--- config.mk ---
export PLATFORM = ihp-sg13g2
export DESIGN_NAME = dtc_pe_feeder_flat
export DESIGN_NICKNAME = d
export VERILOG_FILES = /design/src/rtl/dtc_pkg.sv /design/src/rtl/dtc_pe_feeder_if.sv /design/src/rtl/dtc_sync_fifo.sv /design/src/rtl/dtc_pe_feeder.sv /design/src/flat_wrapper.sv
export SDC_FILE = /design/constraint.sdc
export NUM_CORES = 2
export LEC_CHECK = 0
export BUFFER_PORTS_ARGS = -buffer_cell sg13g2_buf_2
export CAP_MARGIN = 20
export CORE_MARGIN = 20
export CORE_UTILIZATION = 45
export CTS_BUF_LIST = sg13g2_buf_2
export CTS_CLUSTER_DIAMETER = 150
export DETAILED_ROUTE_END_ITERATION = 10
export MAX_ROUTING_LAYER = Metal4
export PLACE_DENSITY = 0.69
export SYNTH_ARGS = -nofsm -noshare
export SYNTH_HDL_FRONTEND = slang
export SYNTH_SLANG_ARGS = --single-unit
--- constraint.sdc ---
create_clock -name clk -period 2.6 [get_ports clk]
set_input_delay 0.13 -clock clk [delete_from_list [all_inputs] [get_ports clk]]
set_output_delay 0.13 -clock clk [all_outputs]
set_load 0.02 [all_outputs]
--- src/rtl/dtc_pkg.sv ---
// Shared constants, result payload type and helpers for the dot-product PE feeder.
package dtc_pkg;

  localparam int unsigned DW_FP32        = 32;
  localparam int unsigned PE_LAT_DEFAULT = 12;

  // One result FIFO entry: PE output plus its group-closing tag.
  typedef struct packed {
    logic                 last;
    logic [DW_FP32-1:0]   data;
  } dtc_res_t;

  // +0 or -0: every bit except the sign is clear.
  function automatic logic fp32_is_zero(input logic [DW_FP32-1:0] x);
    return x[DW_FP32-2:0] == '0;
  endfunction

  function automatic int unsigned clog2(input int unsigned v);
    int unsigned r;
    r = 0;
    while ((64'd1 << r) < 64'(v)) r++;
    return r;
  endfunction

endpackage

--- src/rtl/dtc_pe_feeder_if.sv ---
// Operand stream, PE operand/result wires and result stream of the PE feeder.
interface dtc_pe_feeder_if
  import dtc_pkg::*;
#(
  parameter int unsigned N_MUL = 8,
  parameter int unsigned DW    = DW_FP32
) ();

  logic                  s_valid;
  logic                  s_ready;
  logic [DW-1:0]         s_a;
  logic [DW-1:0]         s_b;
  logic                  s_last;
  logic [DW*N_MUL-1:0]   pe_in_a;
  logic [DW*N_MUL-1:0]   pe_in_b;
  logic [DW-1:0]         pe_out;
  logic                  m_valid;
  logic                  m_ready;
  logic [DW-1:0]         m_data;
  logic                  m_last;
  logic                  err_ovf;

  // master: the feeder itself; slave: the surrounding environment.
  modport master (
    input  s_valid, s_a, s_b, s_last, pe_out, m_ready,
    output s_ready, pe_in_a, pe_in_b, m_valid, m_data, m_last, err_ovf
  );

  modport slave (
    output s_valid, s_a, s_b, s_last, pe_out, m_ready,
    input  s_ready, pe_in_a, pe_in_b, m_valid, m_data, m_last, err_ovf
  );

endinterface

--- src/rtl/dtc_sync_fifo.sv ---
// Show-ahead synchronous FIFO with occupancy count; a push while full is dropped and flagged.
module dtc_sync_fifo
  import dtc_pkg::*;
#(
  parameter  int unsigned W     = 33,
  parameter  int unsigned DEPTH = 8,
  localparam int unsigned CW    = clog2(DEPTH + 1)
) (
  input  logic          clk,
  input  logic          rst,
  input  logic          push,
  input  logic [W-1:0]  push_data,
  input  logic          pop,
  output logic [W-1:0]  pop_data,
  output logic [CW-1:0] count,
  output logic          empty,
  output logic          ovf_c
);

  localparam int unsigned AW = (DEPTH > 1) ? clog2(DEPTH) : 1;

  logic [W-1:0]  mem_q [DEPTH];
  logic [W-1:0]  mem_d [DEPTH];
  logic [AW-1:0] wr_ptr_q, wr_ptr_d;
  logic [AW-1:0] rd_ptr_q, rd_ptr_d;
  logic [CW-1:0] count_q, count_d;
  logic          full;
  logic          do_push;
  logic          do_pop;

  function automatic logic [AW-1:0] ptr_inc(input logic [AW-1:0] p);
    return (p == AW'(DEPTH - 1)) ? '0 : p + AW'(1);
  endfunction

  assign full  = (count_q == CW'(DEPTH));
  assign empty = (count_q == '0);
  assign ovf_c = push && full;

  always_comb begin
    mem_d    = mem_q;
    wr_ptr_d = wr_ptr_q;
    rd_ptr_d = rd_ptr_q;
    count_d  = count_q;
    do_push  = push && !full;
    do_pop   = pop && !empty;
    if (do_push) begin
      mem_d[wr_ptr_q] = push_data;
      wr_ptr_d        = ptr_inc(wr_ptr_q);
    end
    if (do_pop) rd_ptr_d = ptr_inc(rd_ptr_q);
    if (do_push && !do_pop)      count_d = count_q + CW'(1);
    else if (!do_push && do_pop) count_d = count_q - CW'(1);
  end

  always_ff @(posedge clk) begin
    if (rst) begin
      for (int unsigned i = 0; i < DEPTH; i++) mem_q[i] <= '0;
      wr_ptr_q <= '0;
      rd_ptr_q <= '0;
      count_q  <= '0;
    end else begin
      mem_q    <= mem_d;
      wr_ptr_q <= wr_ptr_d;
      rd_ptr_q <= rd_ptr_d;
      count_q  <= count_d;
    end
  end

  assign pop_data = mem_q[rd_ptr_q];
  assign count    = count_q;

endmodule

--- src/rtl/dtc_pe_feeder.sv ---
// Packs serial FP32 (a,b) pairs into PE vectors, tracks the PE latency and collects results under credits.
// Define DTC_FEED_SPARSE_EN to accept +/-0 operand pairs without packing them.
module dtc_pe_feeder
  import dtc_pkg::*;
#(
  parameter int unsigned N_MUL      = 8,
  parameter int unsigned DW         = DW_FP32,
  parameter int unsigned PE_LAT     = PE_LAT_DEFAULT,
  parameter int unsigned FIFO_DEPTH = 8
) (
  input logic             clk,
  input logic             rst,
  dtc_pe_feeder_if.master bus
);

  localparam int unsigned VW  = DW * N_MUL;
  localparam int unsigned SW  = (N_MUL > 1) ? clog2(N_MUL) : 1;
  localparam int unsigned FCW = clog2(FIFO_DEPTH + 1);
  localparam int unsigned IW  = clog2(PE_LAT + FIFO_DEPTH + 2);

  logic [SW-1:0]     cnt_q, cnt_d;
  logic [VW-1:0]     stg_a_q, stg_a_d, stg_b_q, stg_b_d;
  logic [VW-1:0]     pe_a_q, pe_a_d, pe_b_q, pe_b_d;
  logic              iss_q, iss_d, iss_last_q, iss_last_d;
  logic [PE_LAT-1:0] trk_v_q, trk_v_d, trk_l_q, trk_l_d;
  logic              err_ovf_q, err_ovf_d;

  logic [FCW-1:0]    fifo_count;
  logic              fifo_empty;
  logic              fifo_ovf_c;
  dtc_res_t          push_res_c, pop_res;
  logic [IW-1:0]     inflight_c;
  logic              s_ready_c, accept_c, skip_c, pack_c, complete_c;
  logic [VW-1:0]     merge_a_c, merge_b_c;

  // Credits: every issued group occupies a slot from issue until its result is popped.
  always_comb begin
    inflight_c = IW'(fifo_count) + IW'(iss_q);
    for (int unsigned i = 0; i < PE_LAT; i++) inflight_c = inflight_c + IW'(trk_v_q[i]);
  end

  assign s_ready_c = !rst && (inflight_c < IW'(FIFO_DEPTH));
  assign accept_c  = bus.s_valid && s_ready_c;

`ifdef DTC_FEED_SPARSE_EN
  assign skip_c = fp32_is_zero(DW_FP32'(bus.s_a)) || fp32_is_zero(DW_FP32'(bus.s_b));
`else
  assign skip_c = 1'b0;
`endif

  assign pack_c     = accept_c && !skip_c;
  assign complete_c = accept_c && (bus.s_last || (pack_c && (cnt_q == SW'(N_MUL - 1))));

  always_comb begin
    merge_a_c = stg_a_q;
    merge_b_c = stg_b_q;
    for (int unsigned i = 0; i < N_MUL; i++) begin
      if (pack_c && (cnt_q == SW'(i))) begin
        merge_a_c[DW*i +: DW] = bus.s_a;
        merge_b_c[DW*i +: DW] = bus.s_b;
      end
    end
  end

  // Packer, one-cycle issue register and latency tracker.
  always_comb begin
    cnt_d      = cnt_q;
    stg_a_d    = stg_a_q;
    stg_b_d    = stg_b_q;
    pe_a_d     = '0;
    pe_b_d     = '0;
    iss_d      = 1'b0;
    iss_last_d = 1'b0;
    if (complete_c) begin
      pe_a_d     = merge_a_c;
      pe_b_d     = merge_b_c;
      iss_d      = 1'b1;
      iss_last_d = bus.s_last;
      cnt_d      = '0;
      stg_a_d    = '0;
      stg_b_d    = '0;
    end else if (pack_c) begin
      stg_a_d = merge_a_c;
      stg_b_d = merge_b_c;
      cnt_d   = cnt_q + SW'(1);
    end
    // Stage k holds the issue made k+1 cycles ago; the top stage lines up with pe_out.
    trk_v_d   = (trk_v_q << 1) | PE_LAT'(iss_q);
    trk_l_d   = (trk_l_q << 1) | PE_LAT'(iss_last_q);
    err_ovf_d = err_ovf_q | fifo_ovf_c;
  end

  always_ff @(posedge clk) begin
    if (rst) begin
      cnt_q      <= '0;
      stg_a_q    <= '0;
      stg_b_q    <= '0;
      pe_a_q     <= '0;
      pe_b_q     <= '0;
      iss_q      <= 1'b0;
      iss_last_q <= 1'b0;
      trk_v_q    <= '0;
      trk_l_q    <= '0;
      err_ovf_q  <= 1'b0;
    end else begin
      cnt_q      <= cnt_d;
      stg_a_q    <= stg_a_d;
      stg_b_q    <= stg_b_d;
      pe_a_q     <= pe_a_d;
      pe_b_q     <= pe_b_d;
      iss_q      <= iss_d;
      iss_last_q <= iss_last_d;
      trk_v_q    <= trk_v_d;
      trk_l_q    <= trk_l_d;
      err_ovf_q  <= err_ovf_d;
    end
  end

  assign push_res_c = '{last: trk_l_q[PE_LAT-1], data: DW_FP32'(bus.pe_out)};

  dtc_sync_fifo #(
    .W     ($bits(dtc_res_t)),
    .DEPTH (FIFO_DEPTH)
  ) u_fifo (
    .clk       (clk),
    .rst       (rst),
    .push      (trk_v_q[PE_LAT-1]),
    .push_data (push_res_c),
    .pop       (bus.m_ready),
    .pop_data  (pop_res),
    .count     (fifo_count),
    .empty     (fifo_empty),
    .ovf_c     (fifo_ovf_c)
  );

  assign bus.s_ready = s_ready_c;
  assign bus.pe_in_a = pe_a_q;
  assign bus.pe_in_b = pe_b_q;
  assign bus.m_valid = !fifo_empty;
  assign bus.m_data  = DW'(pop_res.data);
  assign bus.m_last  = pop_res.last;
  assign bus.err_ovf = err_ovf_q;

endmodule

--- src/flat_wrapper.sv ---
// flat-port wrapper written by rule: the top's interface ports become plain ports
module dtc_pe_feeder_flat import dtc_pkg::*;
#(
  parameter int unsigned N_MUL      = 8,
  parameter int unsigned DW         = DW_FP32,
  parameter int unsigned PE_LAT     = PE_LAT_DEFAULT,
  parameter int unsigned FIFO_DEPTH = 8
)
  (clk, rst, bus_s_valid, bus_s_a, bus_s_b, bus_s_last, bus_pe_out, bus_m_ready, bus_s_ready, bus_pe_in_a, bus_pe_in_b, bus_m_valid, bus_m_data, bus_m_last, bus_err_ovf);
  dtc_pe_feeder_if #(.N_MUL(N_MUL), .DW(DW)) bus_i ();
  input logic clk;
  input logic rst;
  input wire logic [$bits(bus_i.s_valid)-1:0] bus_s_valid;
  input wire logic [$bits(bus_i.s_a)-1:0] bus_s_a;
  input wire logic [$bits(bus_i.s_b)-1:0] bus_s_b;
  input wire logic [$bits(bus_i.s_last)-1:0] bus_s_last;
  input wire logic [$bits(bus_i.pe_out)-1:0] bus_pe_out;
  input wire logic [$bits(bus_i.m_ready)-1:0] bus_m_ready;
  output wire logic [$bits(bus_i.s_ready)-1:0] bus_s_ready;
  output wire logic [$bits(bus_i.pe_in_a)-1:0] bus_pe_in_a;
  output wire logic [$bits(bus_i.pe_in_b)-1:0] bus_pe_in_b;
  output wire logic [$bits(bus_i.m_valid)-1:0] bus_m_valid;
  output wire logic [$bits(bus_i.m_data)-1:0] bus_m_data;
  output wire logic [$bits(bus_i.m_last)-1:0] bus_m_last;
  output wire logic [$bits(bus_i.err_ovf)-1:0] bus_err_ovf;
  assign bus_i.s_valid = bus_s_valid;
  assign bus_i.s_a = bus_s_a;
  assign bus_i.s_b = bus_s_b;
  assign bus_i.s_last = bus_s_last;
  assign bus_i.pe_out = bus_pe_out;
  assign bus_i.m_ready = bus_m_ready;
  assign bus_s_ready = bus_i.s_ready;
  assign bus_pe_in_a = bus_i.pe_in_a;
  assign bus_pe_in_b = bus_i.pe_in_b;
  assign bus_m_valid = bus_i.m_valid;
  assign bus_m_data = bus_i.m_data;
  assign bus_m_last = bus_i.m_last;
  assign bus_err_ovf = bus_i.err_ovf;
  dtc_pe_feeder #(.N_MUL(N_MUL), .DW(DW), .PE_LAT(PE_LAT), .FIFO_DEPTH(FIFO_DEPTH)) u_core (.clk(clk), .rst(rst), .bus(bus_i));
endmodule
* After elaboration in Yosys (flattened, before gate mapping)
Cells that the tools add are included.
** Word-level totals
- Register bits after elaboration :: 1328
- Bits of input ports :: 101
- Output and inout bits :: 548
- Logic and storage cells :: 114
** Cells by class
- Add/subtract/negate cells :: 18
- $lt $le $gt $ge :: 4
- Equality and inequality tests :: 10
- Mux-type cells :: 27
- Bitwise gates (word level) :: 6
- Reductions and logical operators :: 28
** Operators with widths (number)
- 32-bit 2-to-1 mux :: 16
- 264-bit bitwise mux :: 1
- 33-bit binary-select mux with 3-bit select :: 1
- 33-bit demux with 3-bit select :: 1
- 33-bit 2-to-1 mux :: 3
- 5-bit by 1-bit adder with 5-bit output :: 12
- 12-bit by 1-bit bitwise OR with 12-bit output :: 2
- 3-bit equality test (second input constant) :: 6
- 1-bit logical AND :: 17
- 3-bit by 1-bit adder with 3-bit output (second input constant) :: 3
- 4-bit greater-or-equal comparator (second input constant) :: 2
- 4-bit 2-to-1 mux :: 2
- 3-bit NOT with 4-bit output :: 2
- 3-bit by 2-bit equality test with 1-bit output (second input constant) :: 2
- 3-bit 2-to-1 mux :: 2
- 4-bit by 1-bit adder with 5-bit output :: 1
- 1-bit zero test :: 5
- 5-bit by 4-bit < comparator with 1-bit output (second input constant) :: 1
- 4-bit by 1-bit adder with 4-bit output (second input constant) :: 1
- 4-bit equality test (second input constant) :: 1
- 4-bit zero test :: 1
- 4-bit by 1-bit < comparator with 1-bit output (second input constant) :: 1
- 2-bit OR reduction :: 2
- 4-bit by 1-bit subtractor with 4-bit output (second input constant) :: 1
- 7 further kinds :: 7

* Logic depth before layout (Yosys ltp)
- Depth in word-level cells :: 21
- Gate-level depth with buffers :: 16
- Depth with buffers taken out :: 10

* Cells and area by module
A second synthesis with hierarchy kept.
** Unflattened totals
- Cell total of the unflattened synthesis :: 5288
- Area, all modules :: 113708.4 um^2
** By module, submodules not included
- dtc_pe_feeder :: times used 1, cells each 3837, area each 86213.0 um^2, seq. area each 51634.2 um^2
- dtc_sync_fifo :: times used 1, cells each 1451, area each 27495.4 um^2, seq. area each 13422.9 um^2

* Worst setup path after synthesis
No wires, ideal clock.
- Kind :: register to register
- Start :: register u_core.trk_v_q[2]
- End :: register u_core.pe_a_q[10] (netlist: u_core.bus.pe_in_a[10])
- Setup time :: 0.117 ns
- Data arrival time :: 1.832 ns
- Required time :: 2.483 ns
- Path slack :: 0.651 ns
- Stages on the path, launching flop included :: 17
- Period minus slack after synthesis :: 1.949 ns
- Cells stage by stage :: dfrbpq_1 -> buf_4 -> xor2_1 -> xnor2_1 -> o21ai_1 -> buf_1 -> a221oi_1 -> nor4_1 -> nor2_1 -> a221oi_1 -> buf_2 -> buf_8 -> a21oi_2 -> buf_16 -> buf_16 -> mux2_1 -> and2_1
** On the way
- Longest elaborated chain between the ends :: 18
- Elaborated cells on any way between the ends :: 20
** Ends and longest elaborated chain
- start, declared :: line dtc_pe_feeder.sv:25 : logic [PE_LAT-1:0] trk_v_q, trk_v_d, trk_l_q, trk_l_d;
- start signal, assigned :: line dtc_pe_feeder.sv:113 : trk_v_q <= trk_v_d;
- 5-bit by 1-bit adder with 5-bit output * (10 in a row) :: line dtc_pe_feeder.sv:39 : for (int unsigned i = 0; i < PE_LAT; i++) inflight_c = inflight_c + IW'(trk_v_q[i]);
- 5-bit by 4-bit < comparator with 1-bit output * :: line dtc_pe_feeder.sv:42 : assign s_ready_c = !rst && (inflight_c < IW'(FIFO_DEPTH));
- 1-bit logical AND * :: line dtc_pe_feeder.sv:42
- 1-bit logical AND * :: line dtc_pe_feeder.sv:43 : assign accept_c = bus.s_valid && s_ready_c;
- 1-bit logical AND :: line dtc_pe_feeder.sv:52 : assign complete_c = accept_c && (bus.s_last || (pack_c && (cnt_q == SW'(N_MUL - 1))));
- 1-bit logical OR :: line dtc_pe_feeder.sv:52
- 1-bit logical AND :: line dtc_pe_feeder.sv:52
- 1-bit NOT (no source line)
- 2-bit OR reduction (no source line)
- end signal, assigned :: line dtc_pe_feeder.sv:109 : pe_a_q <= pe_a_d;
- end, declared :: line dtc_pe_feeder.sv:23 : logic [VW-1:0] pe_a_q, pe_a_d, pe_b_q, pe_b_d;
Every way passes the cells marked *; elsewhere a longest branch is shown, timed or not.
A chain may end at the register's enable or synchronous reset.

* Worst setup path after layout
- Start :: register u_core.trk_v_q[2]
- End :: output port bus_s_ready
** On the way
- Longest elaborated chain between the ends :: 12
** Ends and longest elaborated chain
- 5-bit by 1-bit adder with 5-bit output (10 in a row) :: line dtc_pe_feeder.sv:39
- 5-bit by 4-bit < comparator with 1-bit output :: line dtc_pe_feeder.sv:42
- 1-bit logical AND :: line dtc_pe_feeder.sv:42
- end, declared :: line flat_wrapper.sv:19 : output wire logic [$bits(bus_i.s_ready)-1:0] bus_s_ready;
Every way passes these cells.

==> summary.md <==
| Metric | Value |
|---|---|
| Die W | 514 um |
| Post-synth top area share | 64.2% |
| Metal3 global-route usage | 16.9% |
| Synth area leaders | dfrbpq_1, mux2_1, and2_1 |
| Sink Count | 1328 |
| Final Util | 55.1% |
| Total global-route track usage | 14.2% |
| Crit-path max FO | 7 |
| Vias in the first global route | roughly 40k |
| # setup viols final | 1 |
| Required @ worst endpoint | 2.47 ns |
| Final net count | 7019 |
| Register area share after synthesis | 64.2% |
| Final Hold Vio Count | 0 |
| Routability cong. | between 0.7 and 0.8 |
| Sw Ratio | around 15% |
| Design area | 0.122 sq mm |
| Final Max Tran Viols | 0 |
| Skew-Pair Late Insertion Delay | 0.86 ns |
| Ratio of cells with drive above 1 in the final layout | 16.6% |
| Rel. slew slack | 78.5% |
| GRT overflow | 0 |
| Iter 0 DRT Violations | 1603 |
| Root Buffer | buf_2 |
| Vias/cell | around 5.2 |
| Max cap viols | 0 |
| Int Pwr | ~30 mW |
| Critical path class | reg2out |
| Initial Util | 45.6% |
| Pwr/cell area | 289 mW/mm^2 |
| RSZ-0062 raised after global routing | yes |
| Top cell type by total area after synthesis | dfrbpq_1 |
| Worst R2R Start | u_core.trk_v_q[2]$_SDFF_PP0_ |
| Max incr delay on CP | 0.24 ns |
| Critical-path cell list | or2_1, a221oi_1, buf_2, buf_1, nand2_1, nor3_1, nor4_2, nor2_1, a221oi_1, buf_2, a21oi_2, buf_8 |
| Total CTS buffers | 216 |
| Startpoint types | flip-flop |
| Leak pwr | 6910 nW |
| Die Area | 0.265 sq mm |
| Slowest CP cell | dfrbpq_2 |
| CTS max path bufs | 4 |
| Area fraction in compound gates after synthesis | about 2.8% |
| Taps Inserted | 0 |
| Yosys reg bits | 1328 |
| CP delay by family, top | simple AND/OR/NAND/NOR gates |
| Critical Path Sink Type | output pin |
| WL per Instance | around 31 um |
| CP endpoint | bus_s_ready |
| Core area | 0.222 sq mm |
| Final HPWL from detailed placement | 162 mm |
| WL Metal4 | 2.43 mm |
| TritonRoute pass-1 iters | 5 |
| CP startpoint | u_core.trk_v_q[2]$_SDFF_PP0_ |
| Reg2reg path depth | 19 |
| Metal2 WL | 116 mm |
| Final worst path period share | 103% |
| DRC Markers | 0 |
| Worst hold path class | in2reg |
| Peak supply drop | 13.0 mV |
| Final wirelength | about 220 mm |
| Mapped Cells | 4386 |
| Critical path depth | 12 |
| Routed vias | 35.9k |
| Worst Max-Slew Pin Slew | between 0.5 and 0.6 ns |
| Count of cell types in the netlist | 31 |
| Antenna Nets Post-Route | 0 |
| Mapped Area | 0.101 sq mm |
| I/O pin count | 649 |
| WP buf/inv | 4 |
| Arrival @ worst endpoint | about 2.6 ns |
| Row Count | approximately 120 |
| FF-to-FF setup slack | 0.07 ns |
| Setup ws final | -0.0797 ns |
| XOR/XNOR Fraction of Synth Area | less than 1% |
| GRT Metal2 Usage | 24.9% |
| Simple-gate share of the synthesized area | 14.2% |
| Reg power frac | 77.3% |
| Syn avg cell area | around 23 sq um |
| Port bufs | 648 |
| Clock transition at path regs | 0.09 ns |
| Combinational power share | 5.3% |
| Final min period | 2.68 ns |
| Routing usage on Metal4 | less than 1% |
| Initial antenna violation count | 3 |
| Status | finished with violations |
| CTS tree | done |
| Filler cells | 11.7k |
| Psw | 5.42 mW |
| Highest clock rate | 0.373 GHz |
| First-pass GRT wire length | 313 mm |
| Largest net degree at the start of global routing | 17 |
| Max-fanout violation count | 1 |
| P&R area growth vs syn | 20.9% |
| Failing checks | fanout limit, setup timing |
| R2r endpoint | u_core.bus.pe_in_b[206]$_SDFF_PP0_ |
| Setup Skew | 0.0497 ns |
| Largest family of logic cells by synthesized area | simple AND/OR/NAND/NOR gates |
| DR WL Metal3 | 97.7 mm |
| Post-synthesis mux area share | around an eighth |
| Clock share of power | 17.5% |
| DIE HEIGHT | 514 um |
| Placed Instance Area | roughly 0.12 sq mm |
| Synthesis Warnings | 1 |
| CTS H-Tree Depth | 5 |
| GR peak layer | Metal2 |
==> synthesized netlist by cell type <==
master / n
nor2b_1: 27
mux4_1: 66
buf_1: 235
nand4_1: 2
xor2_1: 8
or3_1: 3
xnor2_1: 21
dfrbpq_1: 1328
o21ai_1: 8
a21oi_2: 10
nor2_1: 30
buf_8: 42
mux2_1: 545
and2_1: 1030
buf_4: 20
buf_2: 56
nand2_1: 551
a21o_1: 3
or2_1: 5
tiehi: 1
a221oi_1: 4
a22oi_1: 1
and3_1: 4
nor3_1: 9
nor2_2: 3
nand3_1: 19
buf_16: 58
a21oi_1: 281
nor4_1: 2
nand2b_1: 7
inv_1: 7
==> routing by layer <==
layer | share of wire [%] | vias up
Metal4 | 1.1 | 0
Metal2 | 54 | 16400
Metal5 | 0 | -
Metal3 | 45 | 382
Metal1 | - | 19000
==> registers in the layout, summed over array words and instances, names as in the netlist, 3 cells and up <==
| signal | count |
|---|---|
| u_core.u_fifo.mem_q | 264 |
| u_core.bus.pe_in_b | 256 |
| u_core.stg_b_q | 256 |
| u_core.cnt_q | 3 |
| u_core.u_fifo.wr_ptr_q | 3 |
| u_core.u_fifo.rd_ptr_q | 3 |
| u_core.stg_a_q | 256 |
| u_core.u_fifo.count | 4 |
| u_core.trk_l_q | 12 |
| u_core.trk_v_q | 12 |
| u_core.bus.pe_in_a | 256 |
==> how the worst min path moves through the flow <==
stage | startpoint | end | slack (ns) | cells past startpoint
floorplan | bus_s_last | u_core.iss_last_q$_SDFF_PP0_ | 0.22 | 1
global placement | u_core.iss_last_q$_SDFF_PP0_ | u_core.trk_l_q[0]$_SDFF_PP0_ | 0.25 | 1
detailed placement | u_core.trk_l_q[10]$_SDFF_PP0_ | u_core.trk_l_q[11]$_SDFF_PP0_ | 0.25 | 1
CTS | bus_s_valid | u_core.bus.pe_in_a[63]$_SDFF_PP0_ | 0.01 | 6
global route | bus_s_last | u_core.iss_q$_SDFF_PP0_ | 0.01 | 7
finish | bus_s_last | u_core.bus.pe_in_a[191]$_SDFF_PP0_ | 0.22 | 7
==> per-stage QoR <==
stage | setup slack, ns | instances | total power [mW] | hold WS, ns | setup TNS, ns
2_1_floorplan | 0.651 | 5713 | 29.3 | 0.217 | 0
3_5_place_dp | -0.0831 | 6430 | 29.6 | 0.251 | -6.79
4_1_cts | -0.153 | 6877 | 35.3 | 0.00952 | -0.323
6_report | -0.0797 | 6926 | 35.4 | 0.221 | -0.0797
3_3_place_gp | -0.0466 | 6429 | 29.6 | 0.249 | -1.49
5_1_grt | -0.437 | 6926 | 36.2 | 0.0123 | -10.50
==> timing repair <==
item                                   4_1_cts  5_1_grt
setup buffers                               16       46
pin swaps                                   18        9
setup endpoints to repair                  562      975
endpoints found under the hold margin     1308       23
resized for setup                           18      215
hold buffers                               208        3
gates cloned                                 0        0
==> cells in the final DEF, fill, tap and decap left out, drive strengths merged, types with 3 or more instances in the layout <==
cell type and instances:
and3 4, o21ai 8, nor3 9, nand2 551
nand3 19, xor2 8, xnor2 21, a221oi 4
a21oi 291, dfrbpq 1328, tiehi 1328, buf 1410
and2 1030, a21o 3, or2 5, nor2b 27
mux2 545, mux4 66, nor2 33, or3 3
nand2b 7, dlygate4sd3 211, inv 9
==> layout make-up <==
cell class / count / area [sq um] / area share, %
clock inverter: 2 / 25.4 / 0.0207
tie: 1328 / 9640 / 7.87
antenna: 1 / 5.44 / 0.00445
inverter: 7 / 38.1 / 0.0311
clock buffer: 223 / 2020 / 1.65
timing repair buffer: 1398 / 15600 / 12.7
multi-input combinational: 2639 / 30100 / 24.6
sequential: 1328 / 65100 / 53.1
==> power groups by stage <==
stage	Clock [mW]	Combinational, mW	Sequential, mW
3_5_place_dp	0	1.54	28.1
6_report	6.18	1.87	27.3
5_1_grt	6.96	2.02	27.3
3_3_place_gp	0	1.54	28.1
4_1_cts	6.21	1.76	27.3
2_1_floorplan	0	1.24	28.0
==> cells by family (layout without fill, tap and decap cells) <==
group                     after synthesis  in the layout
and+or+nand+nor                      1692           1692
buffers and inverters                 418           1630
AOI/OAI and AO/OA                     307            307
muxes                                 611            611
DFF                                  1328           1328
other                                   1           1329
xor gates and xnor gates               29             29
==> worst reg2reg max path: stages (launching register included) <==
cell and delay (ns):
dfrbpq_2 0.24, or2_1 0.13, a221oi_1 0.15, buf_2 0.14
buf_1 0.10, nand2_1 0.07, nor3_1 0.16, nor4_2 0.09
nor2_1 0.10, a221oi_1 0.10, buf_2 0.11, buf_1 0.08
buf_8 0.09, buf_8 0.08, a21oi_2 0.11, buf_8 0.13
buf_4 0.12, buf_4 0.14, mux2_1 0.19, and2_1 0.08
(Power assumes the default switching activity.)
